===== src/rtl/uart_cmd_rx.sv =====
// Purpose: 8N1 UART receiver feeding a 5-byte command parser (A5, addr, dhi, dlo, sum) that issues register writes.
// Latency: reg_wr_en/cmd_err 2 cycles and frame_err 1 cycle after the stop-bit sample edge.
// Backpressure: none; receive-only, and every validated command produces its strobe unconditionally.
//
// Ports:
//   clk_50M   - system clock, rising edge
//   rst_n     - asynchronous active-low reset
//   uart_rx   - asynchronous serial input, idle high
//   reg_wr_en - one-cycle write strobe; reg_addr/reg_wdata hold the last written command
//   frame_err - one-cycle pulse on a low stop bit
//   cmd_err   - one-cycle pulse on a checksum mismatch
//   rx_busy   - bit receiver is not idle
module uart_cmd_rx #(
    parameter int CLK_FREQ     = 50_000_000,
    parameter int BAUD         = 115200,
    parameter int TIMEOUT_BITS = 20
) (
    input  logic        clk_50M,
    input  logic        rst_n,
    input  logic        uart_rx,
    output logic        reg_wr_en,
    output logic [7:0]  reg_addr,
    output logic [15:0] reg_wdata,
    output logic        frame_err,
    output logic        cmd_err,
    output logic        rx_busy
);

    localparam int CLKS_PER_BIT = CLK_FREQ / BAUD;
    localparam int CW           = $clog2(CLKS_PER_BIT);
    localparam int TW           = $clog2(TIMEOUT_BITS * CLKS_PER_BIT + 1);

    localparam logic [CW-1:0] HALF_CNT = CW'(CLKS_PER_BIT / 2 - 1);
    localparam logic [CW-1:0] FULL_CNT = CW'(CLKS_PER_BIT - 1);
    localparam logic [TW-1:0] TO_LIMIT = TW'(TIMEOUT_BITS * CLKS_PER_BIT);

    localparam logic [2:0] S_IDLE  = 3'd0;
    localparam logic [2:0] S_START = 3'd1;
    localparam logic [2:0] S_DATA  = 3'd2;
    localparam logic [2:0] S_STOP  = 3'd3;
    localparam logic [2:0] S_WAIT  = 3'd4;

    localparam logic [2:0] P_HDR  = 3'd0;
    localparam logic [2:0] P_ADDR = 3'd1;
    localparam logic [2:0] P_DHI  = 3'd2;
    localparam logic [2:0] P_DLO  = 3'd3;
    localparam logic [2:0] P_SUM  = 3'd4;

    // Synchronizer plus one history flop for start-edge detection.
    logic          sync1_q, sync2_q, rx_prev_q;

    logic [2:0]    rx_state_q, rx_state_d;
    logic [CW-1:0] bit_cnt_q, bit_cnt_d;
    logic [2:0]    bit_idx_q, bit_idx_d;
    logic [7:0]    shift_q, shift_d;
    logic          byte_vld_q, byte_vld_d;
    logic          frame_err_q, frame_err_d;

    logic [2:0]    p_state_q, p_state_d;
    logic [7:0]    addr_q, addr_d, dhi_q, dhi_d, dlo_q, dlo_d;
    logic [TW-1:0] to_cnt_q, to_cnt_d;
    logic [7:0]    reg_addr_q, reg_addr_d;
    logic [15:0]   reg_wdata_q, reg_wdata_d;
    logic          wr_en_q, wr_en_d;
    logic          cmd_err_q, cmd_err_d;
    logic [7:0]    pkt_sum;

    // Bit receiver: the counter restarts at every sample so DATA/STOP samples land mid-bit.
    always_comb begin
        rx_state_d  = rx_state_q;
        bit_cnt_d   = bit_cnt_q;
        bit_idx_d   = bit_idx_q;
        shift_d     = shift_q;
        byte_vld_d  = 1'b0;
        frame_err_d = 1'b0;
        case (rx_state_q)
            S_IDLE: begin
                bit_cnt_d = '0;
                if (rx_prev_q && !sync2_q) rx_state_d = S_START;
            end
            S_START: begin
                if (bit_cnt_q == HALF_CNT) begin
                    bit_cnt_d  = '0;
                    bit_idx_d  = '0;
                    rx_state_d = sync2_q ? S_IDLE : S_DATA;
                end else begin
                    bit_cnt_d = bit_cnt_q + 1'b1;
                end
            end
            S_DATA: begin
                if (bit_cnt_q == FULL_CNT) begin
                    bit_cnt_d = '0;
                    shift_d   = {sync2_q, shift_q[7:1]};
                    bit_idx_d = bit_idx_q + 1'b1;
                    if (bit_idx_q == 3'd7) rx_state_d = S_STOP;
                end else begin
                    bit_cnt_d = bit_cnt_q + 1'b1;
                end
            end
            S_STOP: begin
                if (bit_cnt_q == FULL_CNT) begin
                    bit_cnt_d = '0;
                    if (sync2_q) begin
                        byte_vld_d = 1'b1;
                        rx_state_d = S_IDLE;
                    end else begin
                        frame_err_d = 1'b1;
                        rx_state_d  = S_WAIT;
                    end
                end else begin
                    bit_cnt_d = bit_cnt_q + 1'b1;
                end
            end
            S_WAIT: begin
                if (sync2_q) rx_state_d = S_IDLE;
            end
            default: rx_state_d = S_IDLE;
        endcase
    end

    assign pkt_sum = addr_q + dhi_q + dlo_q;

    // Packet parser. shift_q still holds the completed byte while byte_vld_q is high,
    // since the next byte cannot start shifting until at least half a bit later.
    always_comb begin
        p_state_d   = p_state_q;
        addr_d      = addr_q;
        dhi_d       = dhi_q;
        dlo_d       = dlo_q;
        reg_addr_d  = reg_addr_q;
        reg_wdata_d = reg_wdata_q;
        wr_en_d     = 1'b0;
        cmd_err_d   = 1'b0;

        if (p_state_q == P_HDR || byte_vld_q) to_cnt_d = '0;
        else                                  to_cnt_d = to_cnt_q + 1'b1;

        if (byte_vld_q) begin
            case (p_state_q)
                P_HDR:  if (shift_q == 8'hA5) p_state_d = P_ADDR;
                P_ADDR: begin addr_d = shift_q; p_state_d = P_DHI; end
                P_DHI:  begin dhi_d  = shift_q; p_state_d = P_DLO; end
                P_DLO:  begin dlo_d  = shift_q; p_state_d = P_SUM; end
                P_SUM: begin
                    if (shift_q == pkt_sum) begin
                        reg_addr_d  = addr_q;
                        reg_wdata_d = {dhi_q, dlo_q};
                        wr_en_d     = 1'b1;
                    end else begin
                        cmd_err_d = 1'b1;
                    end
                    p_state_d = P_HDR;
                end
                default: p_state_d = P_HDR;
            endcase
        end else if (p_state_q != P_HDR && (frame_err_q || to_cnt_q == TO_LIMIT)) begin
            // Broken frame or stalled packet: abandon silently.
            p_state_d = P_HDR;
        end
    end

    always_ff @(posedge clk_50M or negedge rst_n) begin
        if (!rst_n) begin
            sync1_q     <= 1'b1;
            sync2_q     <= 1'b1;
            rx_prev_q   <= 1'b1;
            rx_state_q  <= S_IDLE;
            bit_cnt_q   <= '0;
            bit_idx_q   <= '0;
            shift_q     <= '0;
            byte_vld_q  <= 1'b0;
            frame_err_q <= 1'b0;
            p_state_q   <= P_HDR;
            addr_q      <= '0;
            dhi_q       <= '0;
            dlo_q       <= '0;
            to_cnt_q    <= '0;
            reg_addr_q  <= '0;
            reg_wdata_q <= '0;
            wr_en_q     <= 1'b0;
            cmd_err_q   <= 1'b0;
        end else begin
            sync1_q     <= uart_rx;
            sync2_q     <= sync1_q;
            rx_prev_q   <= sync2_q;
            rx_state_q  <= rx_state_d;
            bit_cnt_q   <= bit_cnt_d;
            bit_idx_q   <= bit_idx_d;
            shift_q     <= shift_d;
            byte_vld_q  <= byte_vld_d;
            frame_err_q <= frame_err_d;
            p_state_q   <= p_state_d;
            addr_q      <= addr_d;
            dhi_q       <= dhi_d;
            dlo_q       <= dlo_d;
            to_cnt_q    <= to_cnt_d;
            reg_addr_q  <= reg_addr_d;
            reg_wdata_q <= reg_wdata_d;
            wr_en_q     <= wr_en_d;
            cmd_err_q   <= cmd_err_d;
        end
    end

    assign reg_wr_en = wr_en_q;
    assign reg_addr  = reg_addr_q;
    assign reg_wdata = reg_wdata_q;
    assign frame_err = frame_err_q;
    assign cmd_err   = cmd_err_q;
    assign rx_busy   = (rx_state_q != S_IDLE);

endmodule

===== config.mk =====
export PLATFORM = asap7
export DESIGN_NAME = uart_cmd_rx
export DESIGN_NICKNAME = d
export VERILOG_FILES = /design/src/rtl/uart_cmd_rx.sv
export SDC_FILE = /design/constraint.sdc
export NUM_CORES = 1
export LEC_CHECK = 0
export ABC_AREA = 1
export BUFFER_PORTS_ARGS = -buffer_cell BUFx2_ASAP7_75t_R
export CAP_MARGIN = 20
export CORE_MARGIN = 1
export CORE_UTILIZATION = 60
export CORNER = BC
export CTS_CLUSTER_SIZE = 20
export DETAILED_ROUTE_END_ITERATION = 6
export PLACE_DENSITY = 0.8
export SLEW_MARGIN = 20
export SYNTH_ARGS = -nofsm -noshare
export SYNTH_HDL_FRONTEND = slang
export SYNTH_SLANG_ARGS = --single-unit

===== constraint.sdc =====
# times in ps, capacitances in fF
create_clock -name clk_50M -period 500 [get_ports clk_50M]
set_input_delay 25 -clock clk_50M [delete_from_list [all_inputs] [get_ports clk_50M]]
set_output_delay 25 -clock clk_50M [all_outputs]
set_load 3 [all_outputs]

==> metrics.md, run 1 <==
| Metric | Value |
|---|---|
| Post-route DRC violation count | `0` |
| Gr usage total | `8.92%` |
| WL final | `1350 µm` |
| Area share of the leading cell type in the synthesized netlist | `43.1%` |
| Clock buffer depth | `2` |
| Total negative slack | `0 ps` |
| Total power per unit cell area | `5090 nW/µm²` |
| Die Area | `around 190 µm²` |
| Kind of end point of the critical path | `flop` |
| Synthesis-to-layout area growth | `10.4%` |
| Post-synthesis sequential area ratio | `43.1%` |
| Core area | `137 µm²` |
| Total of hold buffers inserted after clock tree synthesis | `3` |
| Vias in the first global route | `4,966` |
| Layout Skew | `3.86 ps` |
| Area of all placed cells without fillers | `92.4 µm²` |
| Total M3 wirelength after detailed routing | `about 760 µm` |
| Fraction of layout cells with a size suffix above 1 | `17.3%` |
| TritonCTS buffer count | `9` |
| Placement Cell Area | `about 90 µm²` |
| Number of antenna cells inserted | `0` |
| Max-cap violations | `0` |
| Flip-flop cell with the highest count after synthesis | `DFFASRHQNx1_ASAP7_75t_R` |
| Starting density of the core | `~61%` |
| Total number of placement rows | `43` |
| Worst-case register-to-register setup slack | `approximately 63 ps` |
| Pin count of the biggest net entering global routing | `between 50 and 60` |
| Wire length per cell | `1.68 µm` |
| Syn Inst Count | `587` |
| Worst-margin pin slew | `195 ps` |
| Final Slew Violations | `0` |
| Post-synthesis register bit count | `95` |
| Die span in y | `13.8 µm` |
| Clock Sinks | `95` |
| Hold violation count in the final report | `0` |
| Most used cells in the layout excluding fill and tap cells | `INVx1_ASAP7_75t_R, DFFASRHQNx1_ASAP7_75t_R, TIEHIx1_ASAP7_75t_R` |
| Half-perimeter wire length of the detailed placement result | `around 1000 µm` |
| Antenna-violating nets left | `0` |
| Worst hold path class | `in2async` |
| Minimum clock period | `437 ps` |
| Leakage power total | `45.4 nW` |
| Count of buffers from port buffering | `30` |
| Final setup margin | `around 63 ps` |
| Via Count | `5,132` |
| Endpoint required time on the critical path | `between 500 and 600 ps` |
| Most common library cell in the layout ignoring fill and taps | `INVx1_ASAP7_75t_R` |
| Max Fclk | `2.29 GHz` |
| Clock slew seen by the registers of the worst setup and hold paths | `21 ps` |
| First-iteration detailed-routing DRC count | `58` |
| Final weighted congestion in routability-driven placement | `about 0.57` |
| Crit-path max FO | `25` |
| Total M4 wirelength after detailed routing | `95 µm` |
| Startpoint type of the worst setup path | `flop` |
| Unique cell type count in the Yosys netlist | `36` |
| Top cell type by total area after synthesis | `DFFASRHQNx1_ASAP7_75t_R` |
| Max transition margin | `about 39%` |
| Filler Cell Count | `roughly 720` |
| Share of synthesized flip-flops with an asynchronous set or reset | `100%` |
| Warnings, synthesis | `1` |
| Deepest level of the CTS H-tree | `3` |
| Worst setup path class | `reg2reg` |
| Layout Nets | `approximately 720` |
| Netlist area before placement | `about 84 µm²` |
| Post-cts sizing count | `0` |
| DRT M2 WL | `between 400 and 500 µm` |
| Final setup violation count | `0` |
| Setup slack after placement | `67.5 ps` |
| Mean cell area of the mapped netlist | `approximately 0.14 µm²` |
| Ranking of synthesized cells by area | `DFFASRHQNx1_ASAP7_75t_R, NOR2x1_ASAP7_75t_R, INVx1_ASAP7_75t_R` |
| Top-level port count | `31` |
| Unrepaired setup endpoints after global routing | `no` |
| Number of iterations in the first detailed-routing pass | `3` |
| Final period utilization | `87.4%` |
| Vias per std cell | `6.41` |
| Worst ir drop on vdd | `1.99 mV` |
| Arrival time at the worst endpoint | `473 ps` |
| Post-layout util | `67.6%` |
| Result of the run | `finished clean` |
| Total gr overflow | `0` |
| Post-CTS Setup Inserts | `0` |
| Clk root buf | `BUFx4_ASAP7_75t_R` |
| Wire length of the first global-routing pass | `2260 µm` |
| Clock tree from TritonCTS | `built` |
| Worst skew pair latency | `49 ps` |
| Horizontal die dimension | `13.8 µm` |
-- critical path, cell delays in order, from the launching register on --
cell and delay [ps]:
DFFASRHQNx1_ASAP7_75t_R 56, FAx1_ASAP7_75t_R 86, NAND2x1_ASAP7_75t_R 38, FAx1_ASAP7_75t_R 49, XNOR2x2_ASAP7_75t_R 28, NOR2x1_ASAP7_75t_R 12
OAI21x1_ASAP7_75t_R 8, NOR2x1_ASAP7_75t_R 9, NAND2x1_ASAP7_75t_R 13, NOR2x2_ASAP7_75t_R 13, NAND3x2_ASAP7_75t_R 55, NOR3x1_ASAP7_75t_R 31
NOR2x2_ASAP7_75t_R 10
-- sequential cells by signal, summed over array words and instances (netlist names) --
name	cells
addr_q	8
bit_cnt_q	9
bit_idx_q	3
byte_vld_q	1
cmd_err	1
dhi_q	8
dlo_q	8
frame_err	1
p_state_q	3
reg_addr	8
reg_wdata	16
reg_wr_en	1
rx_prev_q	1
rx_state_q	3
shift_q	8
sync1_q	1
sync2_q	1
to_cnt_q	14
-- layout make-up --
type                            instances  area [µm²]  area share (%)
Timing Repair Buffer                   35        2.58            2.79
Tap cell                               86        2.51            2.72
Multi-Input combinational cell        366        40.6            44.0
Inverter                              109        4.81            5.21
Clock inverter                          4       0.335           0.363
Sequential cell                        95        36.0            39.0
Tie cell                               95        4.16            4.50
Clock buffer                           11        1.33            1.44
-- cells in the mapped netlist (3+ instances only) --
library cell             number
NAND2x1_ASAP7_75t_R          41
XOR2x2_ASAP7_75t_R           17
AO21x1_ASAP7_75t_R           43
BUFx2_ASAP7_75t_R            10
NOR2x2_ASAP7_75t_R           16
OR4x1_ASAP7_75t_R             3
NOR3x1_ASAP7_75t_R           27
OA21x2_ASAP7_75t_R            4
XNOR2x2_ASAP7_75t_R           4
NOR2x1_ASAP7_75t_R           76
AND2x2_ASAP7_75t_R           19
BUFx12f_ASAP7_75t_R           3
FAx1_ASAP7_75t_R              8
OAI21x1_ASAP7_75t_R          24
AND3x1_ASAP7_75t_R           23
INVx1_ASAP7_75t_R           107
AND4x1_ASAP7_75t_R            5
NAND3x1_ASAP7_75t_R           3
AOI21x1_ASAP7_75t_R          29
OR5x1_ASAP7_75t_R             4
DFFASRHQNx1_ASAP7_75t_R      95
OA211x2_ASAP7_75t_R           8
-- logic make-up (layout without fill, tap and decap cells) --
kind of cell	Yosys count	in the layout	synth area share, %
DFF	95	95	43.1
adders and majority gates	8	8	1.95
and+or+nand+nor	223	223	27.9
AOI/OAI and AO/OA	110	110	13.8
other	1	95	0.0523
buffers and inverters	125	159	8.30
xor gates and xnor gates	25	25	4.86
-- per-stage QoR --
step                      instances  hold slack, ps  total power, mW
after detailed placement        783            26.3            0.307
after floorplan                 681          -0.792            0.290
after global routing            801            6.24            0.486
after CTS                       801            7.00            0.473
final                           801            3.19            0.470
after global placement          783            26.2            0.305
-- path summary, 6_finish.rpt --
check,from,end,cells past startpoint
max,dhi_q[1],reg_wdata[14],12
min,rst_n,reg_addr[3],1
max reg2reg,dhi_q[1],reg_wdata[14],12
min reg2reg,sync1_q,sync2_q,1
max in group asynchronous,rst_n,to_cnt_q[7],2
min in group clk_50M,uart_rx,sync1_q,4
-- routing by layer --
layer  up-vias  global-route usage, %  part of all wire (%)
M7           -                      0                     0
M5           0                   2.04                   1.4
M4          24                   1.75                   7.1
M2        2901                   19.0                    35
M1        1971                      -                     -
M6           0                      0                     0
M3         236                   20.4                    56
-- report_power, final --
part | switching, mW | internal (mW) | total (mW)
Sequential | 0.0109 | 0.174 | 0.185
Combinational | 0.0768 | 0.0411 | 0.118
Clock | 0.0970 | 0.0706 | 0.168
Total | 0.185 | 0.285 | 0.470
No activity file was read; power rests on OpenSTA's default activity.
==> inputs of run 2 (changes only) <==
--- a/config.mk
+++ b/config.mk
@@ -8,12 +8,14 @@
 export ABC_AREA = 1
 export BUFFER_PORTS_ARGS = -buffer_cell BUFx2_ASAP7_75t_R
 export CAP_MARGIN = 20
+export CELL_PAD_IN_SITES_DETAIL_PLACEMENT = 1
+export CELL_PAD_IN_SITES_GLOBAL_PLACEMENT = 2
 export CORE_MARGIN = 1
-export CORE_UTILIZATION = 60
+export CORE_UTILIZATION = 25
 export CORNER = BC
 export CTS_CLUSTER_SIZE = 20
 export DETAILED_ROUTE_END_ITERATION = 6
-export PLACE_DENSITY = 0.8
+export PLACE_DENSITY = 0.54
 export SLEW_MARGIN = 20
 export SYNTH_ARGS = -nofsm -noshare
 export SYNTH_HDL_FRONTEND = slang
==> run 2 against run 1 <==
Hold slack gained 0.18 ps. Count of clock-buffer cells in the layout unchanged. Register-to-register slack worse by 5 ps. Total power rose by 0.37%. Global-route usage down 3.8 points. Sequential power about the same. Fmax down 1.0%. Sequential cell count did not move. Sequential share of layout area down 0.58 points.
==> metrics.md, run 2 (synthesis gave the netlist of run 1 again) <==
| Metric | Value |
|---|---|
| Result of the run | `finished clean` |
| Fraction of layout cells with a size suffix above 1 | `17.5% (+0.12 points)` |
| Endpoint of the most critical register-to-register path | `reg_wdata[15]` |
| Kind of end point of the critical path | `flop` |
| CP cell instances | `INVx1 -> FAx1 -> FAx1 -> XNOR2x2 -> NOR2x1 -> OAI21x1 -> NOR2x1 -> NAND2x1 -> NOR2x2 -> NAND3x2 -> NOR3x1 -> NOR2x2` |
| Worst skew pair latency | `51 ps (+2 ps)` |
| Cell at the slowest stage of the critical path | `FAx1_ASAP7_75t_R` |
| Placement Cell Area | `91.9 µm² (+1.5%)` |
| Register area | `36.0 µm² (unchanged)` |
| Layout Nets | `722 (unchanged)` |
| Total power per unit cell area | `5030 nW/µm² (-1.1%)` |
| Wire length per cell | `1.96 µm (+16%)` |
| Most common library cell in the layout ignoring fill and taps | `INVx1_ASAP7_75t_R` |
| Post-CTS Setup Inserts | `0 (unchanged)` |
| Total negative slack | `0 ps (unchanged)` |
| Wire length of the first global-routing pass | `2640 µm (+17%)` |
| DRT M2 WL | `729 µm (+53%)` |
| Core area | `330 µm² (+140%)` |
| Clk root buf | `BUFx4_ASAP7_75t_R` |
| Clock tree from TritonCTS | `built` |
| Endpoint of the most critical setup path | `reg_wdata[15]` |
| Minimum clock period | `442 ps (+4.63 ps)` |
| Vias in the first global route | `4,934 (-0.64%)` |
| Max transition margin | `29.3% (-9.9 points)` |
| Most used cells in the layout excluding fill and tap cells | `INVx1_ASAP7_75t_R, DFFASRHQNx1_ASAP7_75t_R, TIEHIx1_ASAP7_75t_R` |
| Critical path launch point | `dhi_q[2]` |
| Horizontal die dimension | `20.3 µm (+47%)` |
| Top layer in use | `M5` |
| Max Fclk | `2.26 GHz (-1.0%)` |
| Area of all placed cells without fillers | `93.7 µm² (+1.5%)` |
| Total number of placement rows | `67 (+56%)` |
| Worst-case register-to-register setup slack | `58 ps (-5 ps)` |
| Depth of the most critical reg-to-reg path | `12 (unchanged)` |
| Top-level port count | `31 (unchanged)` |
| Startpoint of the most critical register-to-register path | `dhi_q[2]` |
| Deepest level of the CTS H-tree | `3 (unchanged)` |
| Post-route DRC violation count | `0 (unchanged)` |
| Hold violation count in the final report | `0 (unchanged)` |
| First-iteration detailed-routing DRC count | `129 (+120%)` |
| Combined area of the multi-input logic cells | `40.6 µm² (unchanged)` |
| Total M4 wirelength after detailed routing | `61 µm (-36%)` |
| Die Area | `412 µm² (+120%)` |
| Final weighted congestion in routability-driven placement | `0.553 (-2.7%)` |
| Starting density of the core | `25.3% (-36 points)` |
| Number of antenna cells inserted | `0 (unchanged)` |
| Worst path top cell family by delay | `adder cells` |
| Clock slew seen by the registers of the worst setup and hold paths | `22 ps (about the same)` |
| Antenna-violating nets left | `0 (unchanged)` |
| Max-cap violations | `0 (unchanged)` |
| Crit-path max FO | `25 (unchanged)` |
| Total gr overflow | `0 (unchanged)` |
| Pin count of the biggest net entering global routing | `50 (-2.0%)` |
| Clock Sinks | `95 (unchanged)` |
| Clock buffer depth | `2 (unchanged)` |
| Total M3 wirelength after detailed routing | `849 µm (+12%)` |
| Worst-margin pin slew | `226 ps (+31.7 ps)` |
| Peak per-stage delay on the critical path | `93 ps (+8 ps)` |
| Final Slew Violations | `0 (unchanged)` |
| Flip-flop count of the largest register after layout | `16 (unchanged)` |
| Die span in y | `20.3 µm (+47%)` |
| Via Count | `5,094 (-0.74%)` |
| Worst Path Buf+Inv | `1 (+1)` |
| Half-perimeter wire length of the detailed placement result | `1230 µm (+18%)` |
| Final period utilization | `88.4% (+0.93 points)` |
| TritonCTS buffer count | `9 (unchanged)` |
| Number of iterations in the first detailed-routing pass | `3 (unchanged)` |
| WP depth | `12 (unchanged)` |
| Final setup violation count | `0 (unchanged)` |
| Endpoint required time on the critical path | `538 ps (+2 ps)` |
| Leakage power total | `45.3 nW (-0.13%)` |
| Arrival time at the worst endpoint | `480 ps (+7 ps)` |
| Filler Cell Count | `1,741 (+140%)` |
| Count of buffers from port buffering | `30 (unchanged)` |
| Gr usage total | `5.10% (-3.8 points)` |
| Unrepaired setup endpoints after global routing | `no` |
| Startpoint type of the worst setup path | `flop` |
| Synthesis-to-layout area growth | `12.1%` |
| WL final | `1660 µm (+23%)` |
| Vias per std cell | `5.99 (-6.5%)` |
| Worst setup path class | `reg2reg` |
| Worst hold path class | `in2async` |
| Layout Skew | `3.56 ps (-0.298 ps)` |
| Worst ir drop on vdd | `1.45 mV (-27%)` |
run 2: how the worst min path moves through the flow:
stage               slack [ps]  depth (start not counted)        end    start
floorplan                 -0.8                          0  rx_prev_q    rst_n
global placement            26                          1    sync1_q  uart_rx
detailed placement          26                          1    sync1_q  uart_rx
CTS                          4                          4    sync1_q  uart_rx
global route                 2                          4    sync1_q  uart_rx
finish                       3                          1   dhi_q[5]    rst_n
run 2: routing by layer:
layer / track usage (%) / vias to the layer above
M1: - / 1972
M2: 11.5 / 2988
M3: 10.8 / 113
M4: 1.42 / 21
M5: 0.981 / 0
M6: 0 / 0
M7: 0 / -
run 2: power breakdown:
part           switching [mW]  total (mW)  leakage, nW  internal, mW
registers              0.0107       0.184         9.55         0.174
clock network           0.103       0.169         1.25        0.0666
logic                  0.0771       0.118         34.5        0.0411
total                   0.191       0.472         45.3         0.281
run 2: worst reg2reg max path, stage by stage (launching register included):
cell and delay [ps]:
DFFASRHQNx1_ASAP7_75t_R 47, INVx1_ASAP7_75t_R 19, FAx1_ASAP7_75t_R 94, FAx1_ASAP7_75t_R 70, XNOR2x2_ASAP7_75t_R 27, NOR2x1_ASAP7_75t_R 12, OAI21x1_ASAP7_75t_R 9, NOR2x1_ASAP7_75t_R 9
NAND2x1_ASAP7_75t_R 14, NOR2x2_ASAP7_75t_R 13, NAND3x2_ASAP7_75t_R 51, NOR3x1_ASAP7_75t_R 55, NOR2x2_ASAP7_75t_R 10
run 2: repair_timing:
action | CTS | global route
hold endpoints to repair | 1 | 0
hold buffers | 3 | 0
gates resized for setup | 0 | 0
run 2: per-stage QoR:
step                util (%)  std cells  hold slack, ps  power (mW)  setup slack (ps)
detailed placement      27.8        831            26.2       0.309              59.3
global route            28.4        850            2.39       0.495              32.4
finish                  28.4        850            3.38       0.472              58.1
global placement        27.8        831            26.4       0.309              63.3
CTS                     28.4        850            3.87       0.480              55.2
floorplan                  -        681          -0.792       0.290               129
run 2: cell type report:
cell class	instances	share of cell area, %
clock buffers	11	1.35
clock inverters	5	0.404
inverters	109	5.13
multi-input cells	366	43.3
flip-flops and latches	95	38.4
well taps	134	4.17
tie cells	95	4.43
repair buffers	35	2.75
==> inputs of run 3 (changes only) <==
--- a/config.mk
+++ b/config.mk
@@ -5,7 +5,6 @@
 export SDC_FILE = /design/constraint.sdc
 export NUM_CORES = 1
 export LEC_CHECK = 0
-export ABC_AREA = 1
 export BUFFER_PORTS_ARGS = -buffer_cell BUFx2_ASAP7_75t_R
 export CAP_MARGIN = 20
 export CELL_PAD_IN_SITES_DETAIL_PLACEMENT = 1
@@ -13,6 +12,7 @@
 export CORE_MARGIN = 1
 export CORE_UTILIZATION = 25
 export CORNER = BC
+export CTS_BUF_LIST = BUFx4_ASAP7_75t_R
 export CTS_CLUSTER_SIZE = 20
 export DETAILED_ROUTE_END_ITERATION = 6
 export PLACE_DENSITY = 0.54
==> run 3 against run 2 <==
The run now ends with negative hold slack unresolved. Critical path depth down 1. Count of clock-buffer cells in the layout down 2. Non-clock buffer count unchanged. Largest cell class is now flip-flops and latches. Largest power group unchanged.
==> metrics.md, run 3 <==
| Metric | Value |
|---|---|
| Pin count of the biggest net entering global routing | `51 (+2.0%)` |
| Flip-flop count of the largest register after layout | `16 (unchanged)` |
| Core area | `283 µm² (-14%)` |
| Top post-synthesis cells by count | `DFFASRHQNx1_ASAP7_75t_R, INVx1_ASAP7_75t_R, NAND2x1_ASAP7_75t_R` |
| Max-cap violations | `0 (unchanged)` |
| Area share of the leading cell type in the synthesized netlist | `50.2% (+7.1 points)` |
| Antenna-violating nets left | `0 (unchanged)` |
| Leakage power total | `41.5 nW (-8.5%)` |
| Unique cell type count in the Yosys netlist | `38 (+5.6%)` |
| Fraction of layout cells with a size suffix above 1 | `27.8% (+10 points)` |
| Filler Cell Count | `1,499 (-14%)` |
| Wire length per cell | `1.89 µm (-3.3%)` |
| Synthesis-to-layout area growth | `15.1%` |
| Post-synthesis register bit count | `95 (unchanged)` |
| Deepest level of the CTS H-tree | `3 (unchanged)` |
| Total number of placement rows | `62 (-7.5%)` |
| Clock Sinks | `95 (unchanged)` |
| Arrival time at the worst endpoint | `446 ps (-33 ps)` |
| Count of buffers from port buffering | `30 (unchanged)` |
| Final Slew Violations | `0 (unchanged)` |
| Post-synthesis sequential area ratio | `50.2% (+7.1 points)` |
| Clk root buf | `BUFx4_ASAP7_75t_R` |
| Clock buffer depth | `2 (unchanged)` |
| Area of all placed cells without fillers | `82.6 µm² (-12%)` |
| Vias per std cell | `6.10 (+1.8%)` |
| Die span in y | `18.9 µm (-6.6%)` |
| Final hold slack | `-5.62 ps (-8.99 ps)` |
| Endpoint required time on the critical path | `538 ps (about the same)` |
| Total gr overflow | `0 (unchanged)` |
| DRT M2 WL | `589 µm (-19%)` |
| Total M3 wirelength after detailed routing | `723 µm (-15%)` |
| Failing checks | `negative hold slack` |
| Total M4 wirelength after detailed routing | `48 µm (-21%)` |
| Worst ir drop on vdd | `1.28 mV (-12%)` |
| Number of antenna cells inserted | `0 (unchanged)` |
| TritonCTS buffer count | `9 (unchanged)` |
| Post-layout util | `29.2% (+0.78 points)` |
| Result of the run | `finished with violations` |
| Post-route DRC violation count | `0 (unchanged)` |
| Crit-path max FO | `40 (+60%)` |
| Post-synthesis adder-cell area fraction | `2.46% (+0.51 points)` |
| WL final | `1390 µm (-16%)` |
| Worst skew pair latency | `51 ps (about the same)` |
| Final setup violation count | `0 (unchanged)` |
| Max Fclk | `2.45 GHz (+8.4%)` |
| Half-perimeter wire length of the detailed placement result | `1010 µm (-18%)` |
| Layout Nets | `617 (-15%)` |
| Simple-gate share of the synthesized area | `21.4% (-6.6 points)` |
| Placement Cell Area | `80.6 µm² (-12%)` |
| Syn Inst Count | `484 (-18%)` |
| Final weighted congestion in routability-driven placement | `0.533 (-3.7%)` |
| Startpoint type of the worst setup path | `flop` |
| Gr usage total | `4.87% (-0.23 points)` |
| Ranking of synthesized cells by area | `DFFASRHQNx1_ASAP7_75t_R, OA21x2_ASAP7_75t_R, NAND2x1_ASAP7_75t_R` |
| Clock tree from TritonCTS | `built` |
| Warnings, synthesis | `1 (unchanged)` |
| Top cell type by total area after synthesis | `DFFASRHQNx1_ASAP7_75t_R` |
| Mean cell area of the mapped netlist | `0.148 µm² (+4.0%)` |
| Area fraction in compound gates after synthesis | `14.0% (+0.16 points)` |
| Top-level port count | `31 (unchanged)` |
| Wire length of the first global-routing pass | `2240 µm (-15%)` |
| Final period utilization | `81.6% (-6.8 points)` |
| Total power per unit cell area | `5270 nW/µm² (+4.7%)` |
| Layout Skew | `4.20 ps (+0.646 ps)` |
| Minimum clock period | `408 ps (-34.1 ps)` |
| Kind of end point of the critical path | `flop` |
| Most used cells in the layout excluding fill and tap cells | `DFFASRHQNx1_ASAP7_75t_R, TIEHIx1_ASAP7_75t_R, INVx1_ASAP7_75t_R` |
| First-iteration detailed-routing DRC count | `82 (-36%)` |
| Via Count | `4,482 (-12%)` |
| Starting density of the core | `25.4% (+0.029 points)` |
| Dominant combinational cell family by area after synthesis | `simple AND/OR/NAND/NOR gates` |
| Leading cell type by number of instances after synthesis | `DFFASRHQNx1_ASAP7_75t_R` |
| Flip-flop cell with the highest count after synthesis | `DFFASRHQNx1_ASAP7_75t_R` |
| Fraction of synthesized cell area in xor and xnor cells | `5.41% (+0.54 points)` |
| Horizontal die dimension | `18.9 µm (-6.6%)` |
| Worst-margin pin slew | `187 ps (-39.5 ps)` |
| Post-cts sizing count | `0 (unchanged)` |
| Vias in the first global route | `4,394 (-11%)` |
| Unrepaired setup endpoints after global routing | `no` |
| Worst hold path class | `in2async` |
| Worst setup path class | `reg2reg` |
| Die Area | `359 µm² (-13%)` |
| Clock slew seen by the registers of the worst setup and hold paths | `24 ps (+2 ps)` |
| Number of iterations in the first detailed-routing pass | `4 (+1)` |
| Max transition margin | `41.6% (+12 points)` |
| Netlist area before placement | `71.7 µm² (-14%)` |
| Total negative slack | `0 ps (unchanged)` |
| Hold violation count in the final report | `2 (+2)` |
| Share of synthesized flip-flops with an asynchronous set or reset | `100% (unchanged)` |
## run 3: cell count changes after synthesis, sizes merged, moves of 16 or more
cell / before / now
AO21: 43 / 13
AOI21: 29 / 13
INV: 109 / 76
NAND2: 42 / 59
NOR2: 92 / 5
NOR3: 28 / 1
OA21: 4 / 53
OAI21: 24 / 5
XOR2: 19 / 3
## run 3: repair_timing
item | in CTS | in global routing
endpoints found under the hold margin | 1 | 0
hold buffers | 3 | 0
setup buffers | 0 | 0
## run 3: final cells by class
cell class	count	area (µm²)	area share, %
flip-flops and latches	95	36.0	43.6
tie cells	95	4.16	5.03
clock inverters	7	0.846	1.02
well taps	124	3.62	4.38
multi-input cells	294	31.0	37.6
repair buffers	35	2.64	3.20
clock buffers	9	0.919	1.11
inverters	76	3.34	4.04
## run 3: power by group
part,leakage [nW],internal [mW],switching [mW],total [mW]
Sequential,9.55,0.173,0.0152,0.188
Combinational,30.8,0.0322,0.0496,0.0818
Clock,1.17,0.0534,0.112,0.165
## run 3: worst paths after layout
kind | from | slack [ps] | depth (start not counted) | end
min in group clk_50M | uart_rx | 7 | 4 | sync1_q
hold reg to reg | sync1_q | 31 | 1 | sync2_q
max in group asynchronous | rst_n | 421 | 2 | bit_idx_q[2]
hold / removal | rst_n | -6 | 1 | reg_wdata[14]
setup / recovery | addr_q[2] | 92 | 11 | reg_wdata[6]
setup reg to reg | addr_q[2] | 92 | 11 | reg_wdata[6]
## run 3: per-layer routing
metal	GRT usage [%]	up-vias	share of wire, %
M1	-	1696	-
M2	10.8	2642	42
M3	10.4	118	52
M4	0.952	26	3.5
M5	1.54	0	2.0
M6	0	0	0
M7	0	-	0
## run 3: cells by family (layout without fill, tap and decap cells)
kind of cell               after synthesis  count (layout)
adders and majority gates                9               9
and+or+nand+nor                        167             167
xor gates and xnor gates                24              24
other                                    1              95
buffers and inverters                   94             127
DFF                                     95              95
AOI/OAI and AO/OA                       94              94
## run 3: per-stage QoR
step,power (mW),instances,worst slack (ps)
floorplan,0.263,578,140
global placement,0.275,716,104
detailed placement,0.276,716,96.6
CTS,0.440,735,93.7
global route,0.454,735,78.9
finish,0.435,735,92.2
## run 3: worst max-delay path, stage by stage (launching register included)
cell and delay [ps]:
DFFASRHQNx1_ASAP7_75t_R 48, INVx1_ASAP7_75t_R 17, FAx1_ASAP7_75t_R 69, FAx1_ASAP7_75t_R 40
XNOR2x2_ASAP7_75t_R 29, XNOR2x2_ASAP7_75t_R 24, OR4x1_ASAP7_75t_R 25, OR3x1_ASAP7_75t_R 21
OR5x1_ASAP7_75t_R 33, BUFx3_ASAP7_75t_R 39, NAND2x1_ASAP7_75t_R 19, OA21x2_ASAP7_75t_R 18
